**config.mk**
```make
export PLATFORM = asap7
export DESIGN_NAME = spi_master_ctrl
export DESIGN_NICKNAME = d
export VERILOG_FILES = /design/src/rtl/spi_master_ctrl.sv
export SDC_FILE = /design/constraint.sdc
export NUM_CORES = 1
export LEC_CHECK = 0
export ABC_AREA = 1
export BUFFER_PORTS_ARGS = -buffer_cell BUFx3_ASAP7_75t_R
export CAP_MARGIN = 20
export CORE_MARGIN = 1
export CORE_UTILIZATION = 63
export CORNER = TC
export DETAILED_ROUTE_END_ITERATION = 16
export PLACE_DENSITY = 0.87
export SLEW_MARGIN = 40
export SYNTH_ARGS = -nofsm -noshare
export SYNTH_HDL_FRONTEND = slang
export SYNTH_SLANG_ARGS = --single-unit
```
**constraint.sdc**
```tcl
# times in ps, capacitances in fF
create_clock -name clk -period 964 [get_ports clk]
set_input_delay 144.6 -clock clk [delete_from_list [all_inputs] [get_ports clk]]
set_output_delay 144.6 -clock clk [all_outputs]
set_load 5 [all_outputs]
```
**src/rtl/spi_master_ctrl.sv**
```systemverilog
// spi_master_ctrl: 10-bit command SPI frame engine with optional read-back capture
module spi_master_ctrl #(
  parameter int unsigned RD_WAIT = 2,
  parameter int unsigned GAP     = 1
) (
  input  logic       clk,
  input  logic       rst,
  input  logic       cmd_valid,
  output logic       cmd_ready,
  input  logic [9:0] cmd_data,
  output logic       SS_n,
  output logic       MOSI,
  input  logic       MISO,
  output logic       done,
  output logic       rsp_valid,
  output logic [7:0] rsp_data,
  output logic       rsp_err
);
  typedef enum logic [2:0] {IDLE, START, SHIFT, WAIT, CAPTURE, END} state_t;
  state_t      state_q, state_d;
  logic [3:0]  cnt_q, cnt_d;
  logic [9:0]  cmd_q, cmd_d;
  logic        ss_n_q, mosi_q, ready_q, done_q, rsp_valid_q, rsp_err_q, addr_loaded_q;
  logic [7:0]  rsp_data_q;
  logic        mosi_d, enter_end, rd_frame;
  assign rd_frame = cmd_q[9:8] == 2'b11;
  always_comb begin
    state_d = state_q;
    cnt_d   = cnt_q;
    cmd_d   = cmd_q;
    case (state_q)
      IDLE: if (cmd_valid && ready_q) begin
        state_d = START;
        cmd_d   = cmd_data;
      end
      START: begin
        state_d = SHIFT;
        cnt_d   = 4'd9;
      end
      SHIFT: if (cnt_q != 4'd0) cnt_d = cnt_q - 4'd1;
      else if (rd_frame) begin
        state_d = (RD_WAIT == 0) ? CAPTURE : WAIT;
        cnt_d   = (RD_WAIT == 0) ? 4'd0 : 4'(RD_WAIT - 1);
      end else begin
        state_d = END;
        cnt_d   = 4'(GAP - 1);
      end
      WAIT: if (cnt_q == 4'd0) state_d = CAPTURE;
      else cnt_d = cnt_q - 4'd1;
      CAPTURE: if (cnt_q == 4'd7) begin
        state_d = END;
        cnt_d   = 4'(GAP - 1);
      end else cnt_d = cnt_q + 4'd1;
      END: if (cnt_q == 4'd0) state_d = IDLE;
      else cnt_d = cnt_q - 4'd1;
      default: state_d = IDLE;
    endcase
    // outputs are registered from the next state so they line up with state_q
    mosi_d    = (state_d == START) ? cmd_d[9] : (state_d == SHIFT) ? cmd_d[cnt_d] : 1'b0;
    enter_end = (state_d == END) && (state_q != END);
  end
  always_ff @(posedge clk or posedge rst) begin
    if (rst) begin
      state_q       <= IDLE;
      cnt_q         <= '0;
      cmd_q         <= '0;
      ss_n_q        <= 1'b1;
      mosi_q        <= 1'b0;
      ready_q       <= 1'b0;
      done_q        <= 1'b0;
      rsp_valid_q   <= 1'b0;
      rsp_err_q     <= 1'b0;
      rsp_data_q    <= '0;
      addr_loaded_q <= 1'b0;
    end else begin
      state_q       <= state_d;
      cnt_q         <= cnt_d;
      cmd_q         <= cmd_d;
      ss_n_q        <= (state_d == IDLE) || (state_d == END);
      mosi_q        <= mosi_d;
      ready_q       <= state_d == IDLE;
      done_q        <= enter_end;
      rsp_valid_q   <= enter_end && rd_frame;
      rsp_err_q     <= enter_end && rd_frame && !addr_loaded_q;
      if (state_q == CAPTURE) rsp_data_q[cnt_q[2:0]] <= MISO;
      addr_loaded_q <= (enter_end && cmd_q[9:8] == 2'b10) ? 1'b1 :
                       (enter_end && rd_frame) ? 1'b0 : addr_loaded_q;
    end
  end
  assign cmd_ready = ready_q;
  assign SS_n      = ss_n_q;
  assign MOSI      = mosi_q;
  assign done      = done_q;
  assign rsp_valid = rsp_valid_q;
  assign rsp_err   = rsp_err_q;
  assign rsp_data  = rsp_data_q;
endmodule

```
**asap7_excerpts/config.mk**
```make
# From asap7/config.mk (excerpt)
# A value set with ?= is a default, which the design's own settings replace.
export DONT_USE_CELLS          = *x1p*_ASAP7* *xp*_ASAP7*
export DONT_USE_CELLS          += SDF* ICG*
export MIN_ROUTING_LAYER       ?= M2
export MIN_CLK_ROUTING_LAYER   ?= M4
export MAX_ROUTING_LAYER       ?= M7
```
**asap7_excerpts/tech.lef**
```lef
# From asap7/lef/asap7_tech_1x_201209.lef (excerpt)
LAYER M2
  TYPE ROUTING ;
  DIRECTION HORIZONTAL ;
  WIDTH 0.018 ;
  PITCH 0.045 0.036 ;
END M2
LAYER M3
  TYPE ROUTING ;
  DIRECTION VERTICAL ;
  PITCH 0.036 ;
  WIDTH 0.018 ;
END M3
LAYER M4
  TYPE ROUTING ;
  DIRECTION HORIZONTAL ;
  PITCH 0.048 ;
  WIDTH 0.024 ;
END M4
LAYER M5
  TYPE ROUTING ;
  DIRECTION VERTICAL ;
  PITCH 0.048 ;
  WIDTH 0.024 ;
END M5
LAYER M6
  TYPE ROUTING ;
  DIRECTION HORIZONTAL ;
  PITCH 0.064 ;
  WIDTH 0.032 ;
END M6
LAYER M7
  TYPE ROUTING ;
  DIRECTION VERTICAL ;
  PITCH 0.064 ;
  WIDTH 0.032 ;
  TYPE ROUTING ;
  DIRECTION VERTICAL ;
END M7
# From asap7/lef/asap7sc7p5t_28_R_1x_220121a.lef (excerpt)
SITE asap7sc7p5t
  CLASS CORE ;
  SIZE 0.054 BY 0.270 ;
END asap7sc7p5t
```
**asap7_excerpts/setRC.tcl**
```tcl
# From asap7/setRC.tcl (excerpt)
# kohm/um and fF/um, for estimates until the routed wires are extracted.
set_layer_rc -layer M2 -resistance 4.62311E-02 -capacitance 1.84542E-01
set_layer_rc -layer M3 -resistance 3.63251E-02 -capacitance 1.53955E-01
set_layer_rc -layer M4 -resistance 2.03083E-02 -capacitance 1.89434E-01
set_layer_rc -layer M5 -resistance 1.93005E-02 -capacitance 1.71593E-01
set_layer_rc -layer M6 -resistance 1.18619E-02 -capacitance 1.76146E-01
set_layer_rc -layer M7 -resistance 1.25311E-02 -capacitance 1.47030E-01
set_wire_rc -signal -resistance 3.23151E-02 -capacitance 1.73323E-01
set_wire_rc -clock -resistance 5.13971E-02 -capacitance 1.44549E-01
```
**asap7_excerpts/cells.lib**
```liberty
/* Parts of the Liberty data used for synthesis and timing (excerpt, values as in the source).
   Cells: for some kinds of gate, the type with the most total area after synthesis of run 1. It
   also covers part of the worst setup path after synthesis of run 1. Delay tables are given for
   some arcs of that path. All files have the units and conditions of the first. Other cells,
   attributes and tables are omitted. */
/* asap7/lib/NLDM/asap7sc7p5t_AO_RVT_TT_nldm_211120.lib.gz */
library (asap7sc7p5t_AO_RVT_TT_nldm_211120) {
  delay_model : table_lookup;
  capacitive_load_unit (1,ff);
  leakage_power_unit : "1pW";
  time_unit : "1ps";
  voltage_unit : "1V";
  nom_temperature : 25;
  nom_voltage : 0.7;
  operating_conditions (PVT_0P7V_25C) {
    process : 1;
    temperature : 25;
    voltage : 0.7;
  }
  cell (AOI21x1_ASAP7_75t_R) {
    area : 0.11664;
    leakage_power () {
      value : 126.959;
    }
    pin (Y) {
      direction : output;
      function : "(!A1 * !B) + (!A2 * !B)";
      max_capacitance : 23.04;
    }
    pin (A1) {
      direction : input;
      capacitance : 1.11252;
    }
    pin (A2) {
      direction : input;
      capacitance : 0.963289;
    }
    pin (B) {
      direction : input;
      capacitance : 1.13437;
    }
  }
}
/* asap7/lib/NLDM/asap7sc7p5t_INVBUF_RVT_TT_nldm_220122.lib.gz */
library (asap7sc7p5t_INVBUF_RVT_TT_nldm_211120) {
  cell (INVx1_ASAP7_75t_R) {
    area : 0.04374;
    leakage_power () {
      value : 51.1588;
    }
    pin (Y) {
      direction : output;
      function : "!A";
      max_capacitance : 46.08;
    }
    pin (A) {
      direction : input;
      capacitance : 0.619928;
    }
  }
}
/* asap7/lib/NLDM/asap7sc7p5t_SEQ_RVT_TT_nldm_220123.lib */
library (asap7sc7p5t_SEQ_RVT_TT_nldm_220123) {
  cell (DFFASRHQNx1_ASAP7_75t_R) {
    area : 0.37908;
    leakage_power () {
      value : 288.555;
    }
    pin (QN) {
      direction : output;
      function : "IQN";
      max_capacitance : 46.08;
    }
    pin (CLK) {
      direction : input;
      capacitance : 0.462899;
    }
    pin (D) {
      direction : input;
      capacitance : 0.561679;
    }
    pin (RESETN) {
      direction : input;
      capacitance : 0.73979;
    }
    pin (SETN) {
      direction : input;
      capacitance : 1.07945;
    }
    ff (IQN,IQNN) {
      clear : "!SETN";
      clocked_on : "CLK";
      next_state : "!D";
      preset : "!RESETN";
    }
  }
}
/* asap7/lib/NLDM/asap7sc7p5t_SIMPLE_RVT_TT_nldm_211120.lib.gz */
library (asap7sc7p5t_SIMPLE_RVT_TT_nldm_211120) {
  lu_table_template (delay_template_7x7_x1) {
    variable_1 : input_net_transition;
    variable_2 : total_output_net_capacitance;
  }
  cell (AND3x2_ASAP7_75t_R) {
    area : 0.10206;
    pin (Y) {
      direction : output;
      function : "(A * B * C)";
      max_capacitance : 92.16;
      timing () {
        related_pin : "A";
        timing_sense : positive_unate;
        timing_type : combinational;
        cell_rise (delay_template_7x7_x1) {
          index_1 ("5, 10, 20, 40, 80, 160, 320");
          index_2 ("1.44, 2.88, 5.76, 11.52, 23.04, 46.08, 92.16");
          values ( \
            "26.8962, 31.1326, 38.1513, 50.4674, 73.7092, 119.483, 210.722", \
            "28.2226, 32.5626, 39.611, 51.8235, 75.1165, 120.817, 212.08", \
            "31.0709, 35.2807, 42.2934, 54.6271, 77.883, 123.658, 214.906", \
            "36.7671, 40.9843, 48.0089, 60.3513, 83.6053, 129.39, 220.644", \
            "45.1883, 49.5315, 56.6829, 69.2757, 92.564, 138.364, 229.634", \
            "56.9629, 61.4955, 68.6045, 81.1949, 104.723, 150.466, 242.074", \
            "72.672, 77.6638, 85.2566, 97.9025, 121.205, 167.017, 258.846" \
          );
        }
      }
    }
    pin (A) {
      direction : input;
      capacitance : 0.590458;
    }
    pin (B) {
      direction : input;
      capacitance : 0.550805;
    }
    pin (C) {
      direction : input;
      capacitance : 0.584114;
    }
  }
  cell (NAND2x1_ASAP7_75t_R) {
    area : 0.08748;
    leakage_power () {
      value : 91.2355;
    }
    pin (Y) {
      direction : output;
      function : "(!A) + (!B)";
      max_capacitance : 46.08;
    }
    pin (A) {
      direction : input;
      capacitance : 0.990183;
    }
    pin (B) {
      direction : input;
      capacitance : 0.990331;
    }
  }
  cell (NAND2x2_ASAP7_75t_R) {
    area : 0.1458;
    pin (Y) {
      direction : output;
      function : "(!A) + (!B)";
      max_capacitance : 92.16;
      timing () {
        related_pin : "A";
        timing_sense : negative_unate;
        timing_type : combinational;
        cell_fall (delay_template_7x7_x1) {
          index_1 ("5, 10, 20, 40, 80, 160, 320");
          index_2 ("1.44, 2.88, 5.76, 11.52, 23.04, 46.08, 92.16");
          values ( \
            "7.44226, 9.55739, 13.724, 22.0059, 38.5354, 71.5759, 137.668", \
            "8.75903, 10.8969, 15.0795, 23.3684, 39.9211, 72.9752, 139.046", \
            "10.524, 13.0343, 17.5274, 25.8367, 42.3793, 75.4706, 141.546", \
            "13.0704, 16.1821, 21.4643, 30.6183, 47.2899, 80.4041, 146.417", \
            "16.0607, 20.2998, 27.0578, 38.0637, 56.6664, 90.0525, 155.718", \
            "18.7953, 24.8894, 34.2498, 48.8534, 71.4222, 108.513, 175.372", \
            "19.6311, 28.3298, 41.7867, 62.012, 92.0841, 137.895, 212.646" \
          );
        }
      }
    }
    pin (A) {
      direction : input;
      capacitance : 1.92205;
    }
    pin (B) {
      direction : input;
      capacitance : 2.03952;
    }
  }
  cell (NOR2x1_ASAP7_75t_R) {
    area : 0.08748;
    leakage_power () {
      value : 82.0628;
    }
    pin (Y) {
      direction : output;
      function : "(!A * !B)";
      max_capacitance : 46.08;
    }
    pin (A) {
      direction : input;
      capacitance : 1.00136;
    }
    pin (B) {
      direction : input;
      capacitance : 1.01718;
    }
  }
}
```
After elaboration in Yosys (flattened, before gate mapping)
Index checks and enable logic that the tools add are counted.

cells by class
  $add $sub $neg = 2
  order comparisons = 3
  eq/ne operators = 12
  multiplexer cells = 23
  reductions and logical operators = 14

operator list
  operator             count
  $mux 10              2
  $mux 3               6
  $pmux 3 s6           1
  $pmux 4 s4           1
  $mux 4               3
  $eq 3x2->1 const B   3
  $eq 3x3->1 const B   3
  $bwmux 8             1
  $mux 1               7
  $eq 3x1->1 const B   2
  $logic_and 1x1->1    6
  $logic_not 3->1      2
  $lt 4x5->1 const B   1
  $add 4x1->4 const B  1
  $bmux 1 s4           1
  $eq 2x2->1 const B   2
  $eq 4x3->1 const B   1
  $logic_not 4->1      1
  $lt 3x4->1 const B   1
  $reduce_bool 4->1    1
  $sub 4x1->4 const B  1
  $demux 1 s3          1
  $ge 3x1->1 const B   1
  $ne 3x3->1 const B   1
  4 further kinds      4

storage, ports and cells
  bits in registers = 32
  input port bits = 14
  output and inout bits = 14

Depth between registers and ports, before layout
Gate-level depths: netlist of run 1.

  depth after elaboration = 9
  mapped depth = 13

Least setup slack after synthesis of run 1
Ideal clock, no wire load.

  path type = input to register
  start point = input cmd_valid
  end point = register addr_loaded_q
  data arrival time = 345.3 ps
  required time = 945.5 ps
  setup slack = 600.2 ps
  cell stages on the path = 10
  path buffers = 1
  cell sequence = AND2x2 > NAND2x2 > INVx5 > AO21x2 > NOR2x2 > INVx4 > AND3x2 > BUFx6f > AO21x1 > AND2x4

on the way
  word-level cells in the longest chain between the ends = 7

RTL lines
  what                                         line    source
  start, declared                              8       input logic cmd_valid,
  $logic_and 1x1->1 *                          32      IDLE: if (cmd_valid && ready_q) begin
  $mux 3 *                                     32
  $pmux 3 s6 *                                 31      case (state_q)
  named net state_d[0]                         20      state_t state_q, state_d;
  $eq 3x3->1 *                                 60      enter_end = (state_d == END) && (state_q != END);
  $logic_and 1x1->1 *                          60
  named net enter_end                          25      logic mosi_d, enter_end, rd_frame;
  $logic_and 1x1->1, on equally long branches  86, 87
  $mux 1 or $reduce_bool 2->1 (tied branches)  --
  end signal, assigned                         86      addr_loaded_q <= (enter_end && cmd_q[9:8] == 2'b10) ? 1'b1 :
  end, declared                                23      logic ss_n_q, mosi_q, ready_q, done_q, rsp_valid_q, rsp_err_q, addr_loaded_q;

The timed path passes the listed nets; every way through them passes the cells marked *.
A chain may end at the register's enable or synchronous reset.

Final worst setup path of run 1
  start point = register state_q[1]
  end point = register addr_loaded_q

on the way
  word-level cells in the longest chain between the ends = 6

RTL lines
  what                                         line    source
  start, declared                              20
  start signal, assigned                       76      state_q <= state_d;
  $eq 3x3->1 (tied with other cells)           31
  $pmux 3 s6 *                                 31
  named net state_d[0]                         20
  $eq 3x3->1 *                                 60
  $logic_and 1x1->1 *                          60
  $logic_and 1x1->1, on equally long branches  86, 87
  $mux 1 or $reduce_bool 2->1 (tied branches)  --

Marks and branches as above.

Use of the excerpt's cells after synthesis of run 1
instances and area
  cell                           count  total area (um^2)
  DFFASRHQNx1                    32     12.131
  AOI21x1                        19     2.216
  NAND2x1                        24     2.100
  NOR2x1                         23     2.012
  INVx1                          45     1.968
  NAND2x2                        3      0.437
  AND3x2                         1      0.102
  types not in the excerpt (25)  72     7.567
  all cells                      219    28.533

Worst setup path after synthesis of run 1, arc by arc
Ideal clock, no wire load.

start of the path
  path type = input to register
  input arrival = 144.6 ps

arcs
  cell     timing arc  edge in and out  slew at the input (ps)  output load (fF)  arc delay (ps)
  AND2x2   A -> Y      rise -> rise     0.0                     5.30              27.3
  NAND2x2  A -> Y      rise -> fall     28.4                    10.91             26.9
  INVx5    A -> Y      fall -> rise     38.6                    5.11              17.1
  AO21x2   B -> Y      rise -> rise     19.2                    1.86              21.4
  NOR2x2   A -> Y      rise -> fall     14.3                    3.83              16.0
  INVx4    A -> Y      fall -> rise     19.2                    1.71              9.4
  AND3x2   A -> Y      rise -> rise     9.7                     1.20              27.4
  BUFx6f   A -> Y      rise -> rise     13.8                    3.16              17.9
  AO21x1   A1 -> Y     rise -> rise     9.1                     0.99              19.0
  AND2x4   B -> Y      rise -> rise     13.3                    0.56              18.3

at the end point
  data arrival time = 345.3 ps
  required time = 945.5 ps
  setup slack = 600.2 ps

==> results of run 1 <==
## report_power, final
part | internal (mW) | leakage (nW) | total [mW] | switching [mW]
registers | 0.0570 | 5.22 | 0.0721 | 0.0151
clock network | 0.0146 | 1.08 | 0.0290 | 0.0145
logic | 0.0583 | 16.5 | 0.152 | 0.0932
total | 0.130 | 22.8 | 0.253 | 0.123
## final cells by class
cell class | instances | area [um^2] | share of cell area [%]
tie cells | 32 | 1.40 | 4.14
clock inverters | 1 | 0.102 | 0.302
inverters | 52 | 2.48 | 7.34
repair buffers | 28 | 2.45 | 7.25
flip-flops and latches | 32 | 12.1 | 35.9
well taps | 48 | 1.40 | 4.14
clock buffers | 7 | 0.773 | 2.29
multi-input cells | 128 | 13.0 | 38.6
## worst max path at each step
stage                                           end                  from  slack, ps  cells past startpoint
final                     addr_loaded_q$_DFFE_PP0P_  state_q[1]$_DFF_PP0_        601                     10
after global routing      addr_loaded_q$_DFFE_PP0P_  state_q[1]$_DFF_PP0_        592                     10
after CTS                 addr_loaded_q$_DFFE_PP0P_  state_q[1]$_DFF_PP0_        604                     10
after detailed placement  addr_loaded_q$_DFFE_PP0P_             cmd_valid        581                     10
after global placement    addr_loaded_q$_DFFE_PP0P_             cmd_valid        585                     10
after floorplan           addr_loaded_q$_DFFE_PP0P_             cmd_valid        600                     10
## cell families after synthesis
kind of cell | Yosys count
AO/OA/AOI/OAI | 46
XOR/XNOR | 2
buffers and inverters | 58
flip-flops | 32
other | 1
AND/OR/NAND/NOR | 80
## critical path, delay by kind of cell (launching register included)
family / cells / cell delay [ps]
flops: 1 / 104
compound gates: 1 / 31
simple gates: 6 / 160
buf+inv: 3 / 47
## synth_stat cells
cell and number:
AO21x2 1, OR3x1 3, NAND2x1 24, OA211x2 1, INVx4 2, AND2x2 5
XNOR2x2 1, INVx1 45, BUFx12f 1, BUFx2 1, OR2x2 1, AO21x1 14
AND2x4 1, BUFx6f 2, TIEHIx1 1, XOR2x2 1, AND3x1 11, INVx5 1
OAI21x1 4, NAND3x2 1, AND4x1 1, INVx2 4, AND3x2 1, AOI21x1 19
NOR2x1 23, OA21x2 7, NAND2x2 3, NOR2x2 1, BUFx4f 1, BUFx3 1
DFFASRHQNx1 32, NAND3x1 5
## per-layer routing
layer / track usage [%] / vias up
M5: 3.25 / 0
M1: - / 754
M6: 0 / 0
M4: 2.57 / 22
M3: 16.5 / 87
M7: 0 / -
M2: 16.0 / 963
## per-stage QoR
stage / area (um^2) / setup slack (ps) / hold slack (ps) / power (mW)
CTS: 33.8 / 604 / 65.8 / 0.253
floorplan: 29.9 / 600 / 63.9 / 0.211
global route: 33.8 / 592 / 69.3 / 0.263
global placement: 32.9 / 585 / 67.2 / 0.223
finish: 33.8 / 601 / 65.3 / 0.253
detailed placement: 32.9 / 581 / 67.7 / 0.224
## registers in the layout (all words and copies together), names as in the netlist
| name | count |
|---|---|
| rsp_valid | 1 |
| done | 1 |
| addr_loaded_q | 1 |
| SS_n | 1 |
| cmd_ready | 1 |
| MOSI | 1 |
| cnt_q | 4 |
| rsp_err | 1 |
| rsp_data | 8 |
| state_q | 3 |
| cmd_q | 10 |
==> results.sh, run 1 <==
export IMPL_fin_nets=293
export IMPL_timing_fmax_mhz=2760
export IMPL_gp_congestion=0.493
export IMPL_synth_simple_area_share_pct=27.6
export IMPL_synth_compound_area_share_pct=17.0
export IMPL_fp_coreArea_um2=43.4
export IMPL_clk_path_buf_depth=2
export IMPL_ioPinCount=28
export IMPL_dp_hpwl_um=355
export IMPL_io_buffers=27
export IMPL_hold_path_class="flop to flop"
export IMPL_worst_r2r_path_depth=10
export IMPL_placement_rows=24
export IMPL_routed_wl_um=449
export IMPL_post_cts_setup_buffers=0
export IMPL_cts_sinks=32
export IMPL_drive_above_1_share_pct=23.9
export IMPL_p_per_area_nw_per_um2=7480
export IMPL_criticalPathCategory="flop to flop"
export IMPL_slew_headroom_pct=65.5
export IMPL_max_stage_delay_ps=104
export IMPL_avgRoutedWirePerCell_um=1.37
export IMPL_wl_m2_um=152
export IMPL_netlist_area_um2=28.5
export IMPL_critPathMaxFanout=10
export IMPL_overflow=0
export IMPL_track_usage_pct=7.87
export IMPL_p_leak_nw=22.8
export IMPL_layout_common_cells="INVx1, DFFASRHQNx1, TIEHIx1"
export IMPL_synthAdderAreaFrac_pct=0
export IMPL_cts_htree_levels=2
export IMPL_yosysSeqAreaShare_pct=42.5
export IMPL_synth_xor_area_share_pct=1.12
export IMPL_ant_nets=0
export IMPL_crit_path_cell_trace="NAND3x2 > INVx4 > NAND2x2 > INVx5 > AO21x2 > NOR2x2 > INVx4 > AND3x2 > NAND2x2 > AND2x4"
export IMPL_dpl_cell_count=320
export IMPL_end_kind="flop"
export IMPL_fin_util_pct=77.9
export IMPL_antenna_cells=0
export IMPL_die_h_um=8.73
export IMPL_cts_buffers_inserted=5
export IMPL_reg2reg_from="state_q[1]$_DFF_PP0_"
export IMPL_ctsResizeCount=0
export IMPL_drv_cap=0
export IMPL_synthCells=219
export IMPL_worstPathRequired_ps=1001
export IMPL_reg2reg_to="addr_loaded_q$_DFFE_PP0P_"
export IMPL_synth_top_cell_by_area="DFFASRHQNx1"
export IMPL_yosysWarnings=1
export IMPL_synth_comb_area_leader="simple AND/OR/NAND/NOR gates"
export IMPL_detail_route_first_pass_iterations=3
export IMPL_wl_m4_um=44
export IMPL_status="finished, final reports clean"
export IMPL_synth_top_area_share_pct=42.5
export IMPL_synth_area_leaders="DFFASRHQNx1, AOI21x1, NAND2x1"
export IMPL_drc=0
export IMPL_slowest_stage="DFFASRHQNx1"
export IMPL_cts_tree="done"
export IMPL_period_needed_ps=363
export IMPL_final_cells=328
export IMPL_ys_ff_latch=32
export IMPL_grt_pass1_wl_um=767
export IMPL_tns_ps=0
export IMPL_cp_start_kind="flop"
export IMPL_die_area_um2=76.2
export IMPL_dr_first_iter_drc_count=19
export IMPL_area_delta_synth_final_pct=18.4
export IMPL_worstHoldStart="addr_loaded_q$_DFFE_PP0P_"
export IMPL_start_util_pct=65.8
export IMPL_vias=1826
export IMPL_rrSetupSlack_ps=601
export IMPL_fillers=227
export IMPL_synthDistinctLibCells=32
export IMPL_cts_root_buffer="BUFx2"
export IMPL_highest_layer="M5"
export IMPL_clock_latency_ps=52
export IMPL_rsz0062_at_grt="false"
export IMPL_grt_max_degree=33
export IMPL_final_common_cell="INVx1"
export IMPL_holdBufCountCts=0
export IMPL_worstMarginPinSlew_ps=110
export IMPL_m3_wirelength_um=233
export IMPL_die_w_um=8.73
export IMPL_syn_area_per_cell_um2=0.130
export IMPL_slew_viol_final=0
export IMPL_setup_violations=0
export IMPL_vias_per_cell=5.57
export IMPL_min_to="rsp_err$_DFF_PP0_"
export IMPL_final_period_utilization_pct=37.6
export IMPL_grt_pass1_vias=1830
export IMPL_hold_violations=0
export IMPL_min_path_cells=2
export IMPL_cp_data_arrival_time_ps=399
export IMPL_ir_drop_v=0.00186
export IMPL_clk_pin_slew_ps=34
export IMPL_fin_skew_ps=5.58
No activity file was read; power rests on OpenSTA's default activity.
==> run 2: changes to the inputs <==
--- a/config.mk
+++ b/config.mk
@@ -9,10 +9,10 @@
 export BUFFER_PORTS_ARGS = -buffer_cell BUFx3_ASAP7_75t_R
 export CAP_MARGIN = 20
 export CORE_MARGIN = 1
-export CORE_UTILIZATION = 63
+export CORE_UTILIZATION = 52
 export CORNER = TC
 export DETAILED_ROUTE_END_ITERATION = 16
-export PLACE_DENSITY = 0.87
+export PLACE_DENSITY = 0.77
 export SLEW_MARGIN = 40
 export SYNTH_ARGS = -nofsm -noshare
 export SYNTH_HDL_FRONTEND = slang
==> constraint.sdc (replaced) <==
# times in ps, capacitances in fF
create_clock -name clk -period 290 [get_ports clk]
set_input_delay 43.5 -clock clk [delete_from_list [all_inputs] [get_ports clk]]
set_output_delay 43.5 -clock clk [all_outputs]
set_load 5 [all_outputs]
==> run 2 against run 1 <==
Compared with the run above:
- the flow now finishes with violations (negative setup slack)
- clock skew shrank 0.59 ps
- sequential share of layout area shrank 4.2 points
- non-clock buffer count grew 42
- die area grew 16%
- worst hold slack lost 58 ps
- largest power group unchanged
- highest routed layer unchanged
==> results.sh, run 2 (synthesis gave the netlist of run 1 again) <==
export IMPL_critPathMaxFanout=5
export IMPL_status="finished with violations"
export IMPL_slew_viol_final=0
export IMPL_area_delta_synth_final_pct=33.9
export IMPL_grt_use_m2_pct=14.5
export IMPL_violations="negative setup slack"
export IMPL_drive_above_1_share_pct=35.4
export IMPL_fillers=284
export IMPL_track_usage_pct=7.36
export IMPL_hold_ws_ps=7.61
export IMPL_cts_root_buffer="BUFx2"
export IMPL_m4_usage_pct=2.65
export IMPL_clk_pin_slew_ps=34
export IMPL_worstMarginPinSlew_ps=63.0
export IMPL_final_common_cell="BUFx3"
export IMPL_cts_sinks=32
export IMPL_grt_pass1_vias=1986
export IMPL_ir_drop_v=0.00691
export IMPL_setup_violations=5
export IMPL_fin_nets=335
export IMPL_antenna_cells=0
export IMPL_ant_nets=0
export IMPL_use_m3_pct=16.1
export IMPL_drc=0
export IMPL_drv_cap=0
export IMPL_grt_pass1_wl_um=827
export IMPL_grt_max_degree=33
export IMPL_period_needed_ps=302
export IMPL_final_cell_area_um2=38.2
export IMPL_vias_per_cell=5.31
export IMPL_gp_congestion=0.512
export IMPL_avgRoutedWirePerCell_um=1.30
export IMPL_die_w_um=9.41
export IMPL_io_buffers=27
export IMPL_worst_r2r_path_depth=12
export IMPL_slew_headroom_pct=80.3
export IMPL_layout_setup_ws_ps=-12.1
export IMPL_final_period_utilization_pct=104
export IMPL_start_util_pct=53.3
export IMPL_regMostFlops="cmd_q"
export IMPL_wl_m2_um=177
export IMPL_worstPathRequired_ps=323
export IMPL_clock_latency_ps=52
export IMPL_cts_buffers_inserted=5
export IMPL_largest_reg_flops=10
export IMPL_hold_violations=0
export IMPL_seqCellArea_um2=12.1
export IMPL_fin_skew_ps=4.99
export IMPL_routed_wl_um=490
export IMPL_dp_hpwl_um=390
export IMPL_die_area_um2=88.5
export IMPL_die_h_um=9.41
export IMPL_dr_first_iter_drc_count=26
export IMPL_criticalPathCategory="flop to flop"
export IMPL_vias=1996
export IMPL_p_leak_nw=29.8
export IMPL_place_area_um2=36.3
export IMPL_wl_m4_um=40
export IMPL_timing_fmax_mhz=3310
export IMPL_cp_start_kind="flop"
export IMPL_ioPinCount=28
export IMPL_end_kind="flop"
export IMPL_clk_path_buf_depth=2
export IMPL_cp_data_arrival_time_ps=336
export IMPL_cts_htree_levels=2
export IMPL_layout_common_cells="BUFx3, INVx1, DFFASRHQNx1, TIEHIx1, NAND2x1"
export IMPL_m3_wirelength_um=255
export IMPL_placement_rows=27
export IMPL_grt_busiest_layer="M3"
export IMPL_multi_input_area_um2=13.4
export IMPL_overflow=0
export IMPL_fp_coreArea_um2=53.5
export IMPL_detail_route_first_pass_iterations=3
export IMPL_rsz0062_at_grt="true"
export IMPL_p_per_area_nw_per_um2=25000
export IMPL_cts_tree="done"
export IMPL_hold_path_class="input pin to async pin"
[run 2: changes by cell type in the layout (fill, tap and decap cells not counted), sizes merged]
cell and delta:
BUF +42
[run 2: final cells by class]
class | instances | area share, %
clock buffers | 7 | 2.02
clock inverters | 1 | 0.267
inverters | 52 | 6.60
multi-input cells | 128 | 35.1
flip-flops and latches | 32 | 31.8
well taps | 54 | 4.12
tie cells | 32 | 3.66
repair buffers | 70 | 16.5
[run 2: per-layer routing]
metal  up-vias  share of wire, %
M1         837                 -
M2        1053                36
M3          87                52
M4          19               8.2
M5           0               3.5
M6           0                 0
M7           -                 0
[run 2: path summary, 6_finish.rpt]
path,to,slack (ps),start
max,MOSI$_DFF_PP0_,-12,state_q[2]$_DFF_PP0_
min,rsp_data[6]$_DFFE_PP0P_,8,rst
max reg2reg,MOSI$_DFF_PP0_,-12,state_q[2]$_DFF_PP0_
min reg2reg,rsp_err$_DFF_PP0_,67,addr_loaded_q$_DFFE_PP0P_
max in group asynchronous,SS_n$_DFF_PP1_,235,rst
min in group clk,cmd_q[6]$_DFF_PP0_,8,cmd_data[6]
[run 2: repair_timing]
action | 4_1_cts | 5_1_grt
setup endpoints to repair | 3 | 6
hold buffers | 0 | 0
resized for setup | 4 | 1
setup buffers | 5 | 2
pin swaps | 11 | 3
[run 2: report_power, final]
part / internal (mW) / total (mW) / switching, mW
clock network: 0.0485 / 0.0965 / 0.0480
logic: 0.279 / 0.640 / 0.361
registers: 0.189 / 0.217 / 0.0279
total: 0.517 / 0.954 / 0.437
[run 2: critical path: stages, from the launching register on]
cell	delay (ps)
DFFASRHQNx1	71
BUFx3	28
NAND3x2	12
BUFx3	23
NAND2x1	13
AOI21x1	14
OAI21x1	35
INVx2	18
NOR2x1	15
NAND2x1	11
AOI21x1	15
AOI21x1	14
OAI21x1	13
[run 2: through the flow]
stage / setup TNS (ps) / total power, mW / instances / setup WS (ps) / util (%)
2_1_floorplan: -76.1 / 0.705 / 250 / -30.1 / -
3_3_place_gp: -23.7 / 0.828 / 361 / -9.87 / 67.9
3_5_place_dp: -29.1 / 0.834 / 361 / -14.8 / 67.9
4_1_cts: -49.8 / 0.948 / 374 / -11.9 / 71.0
5_1_grt: -98.3 / 0.988 / 376 / -21.4 / 71.4
6_report: -50.6 / 0.954 / 376 / -12.1 / 71.4
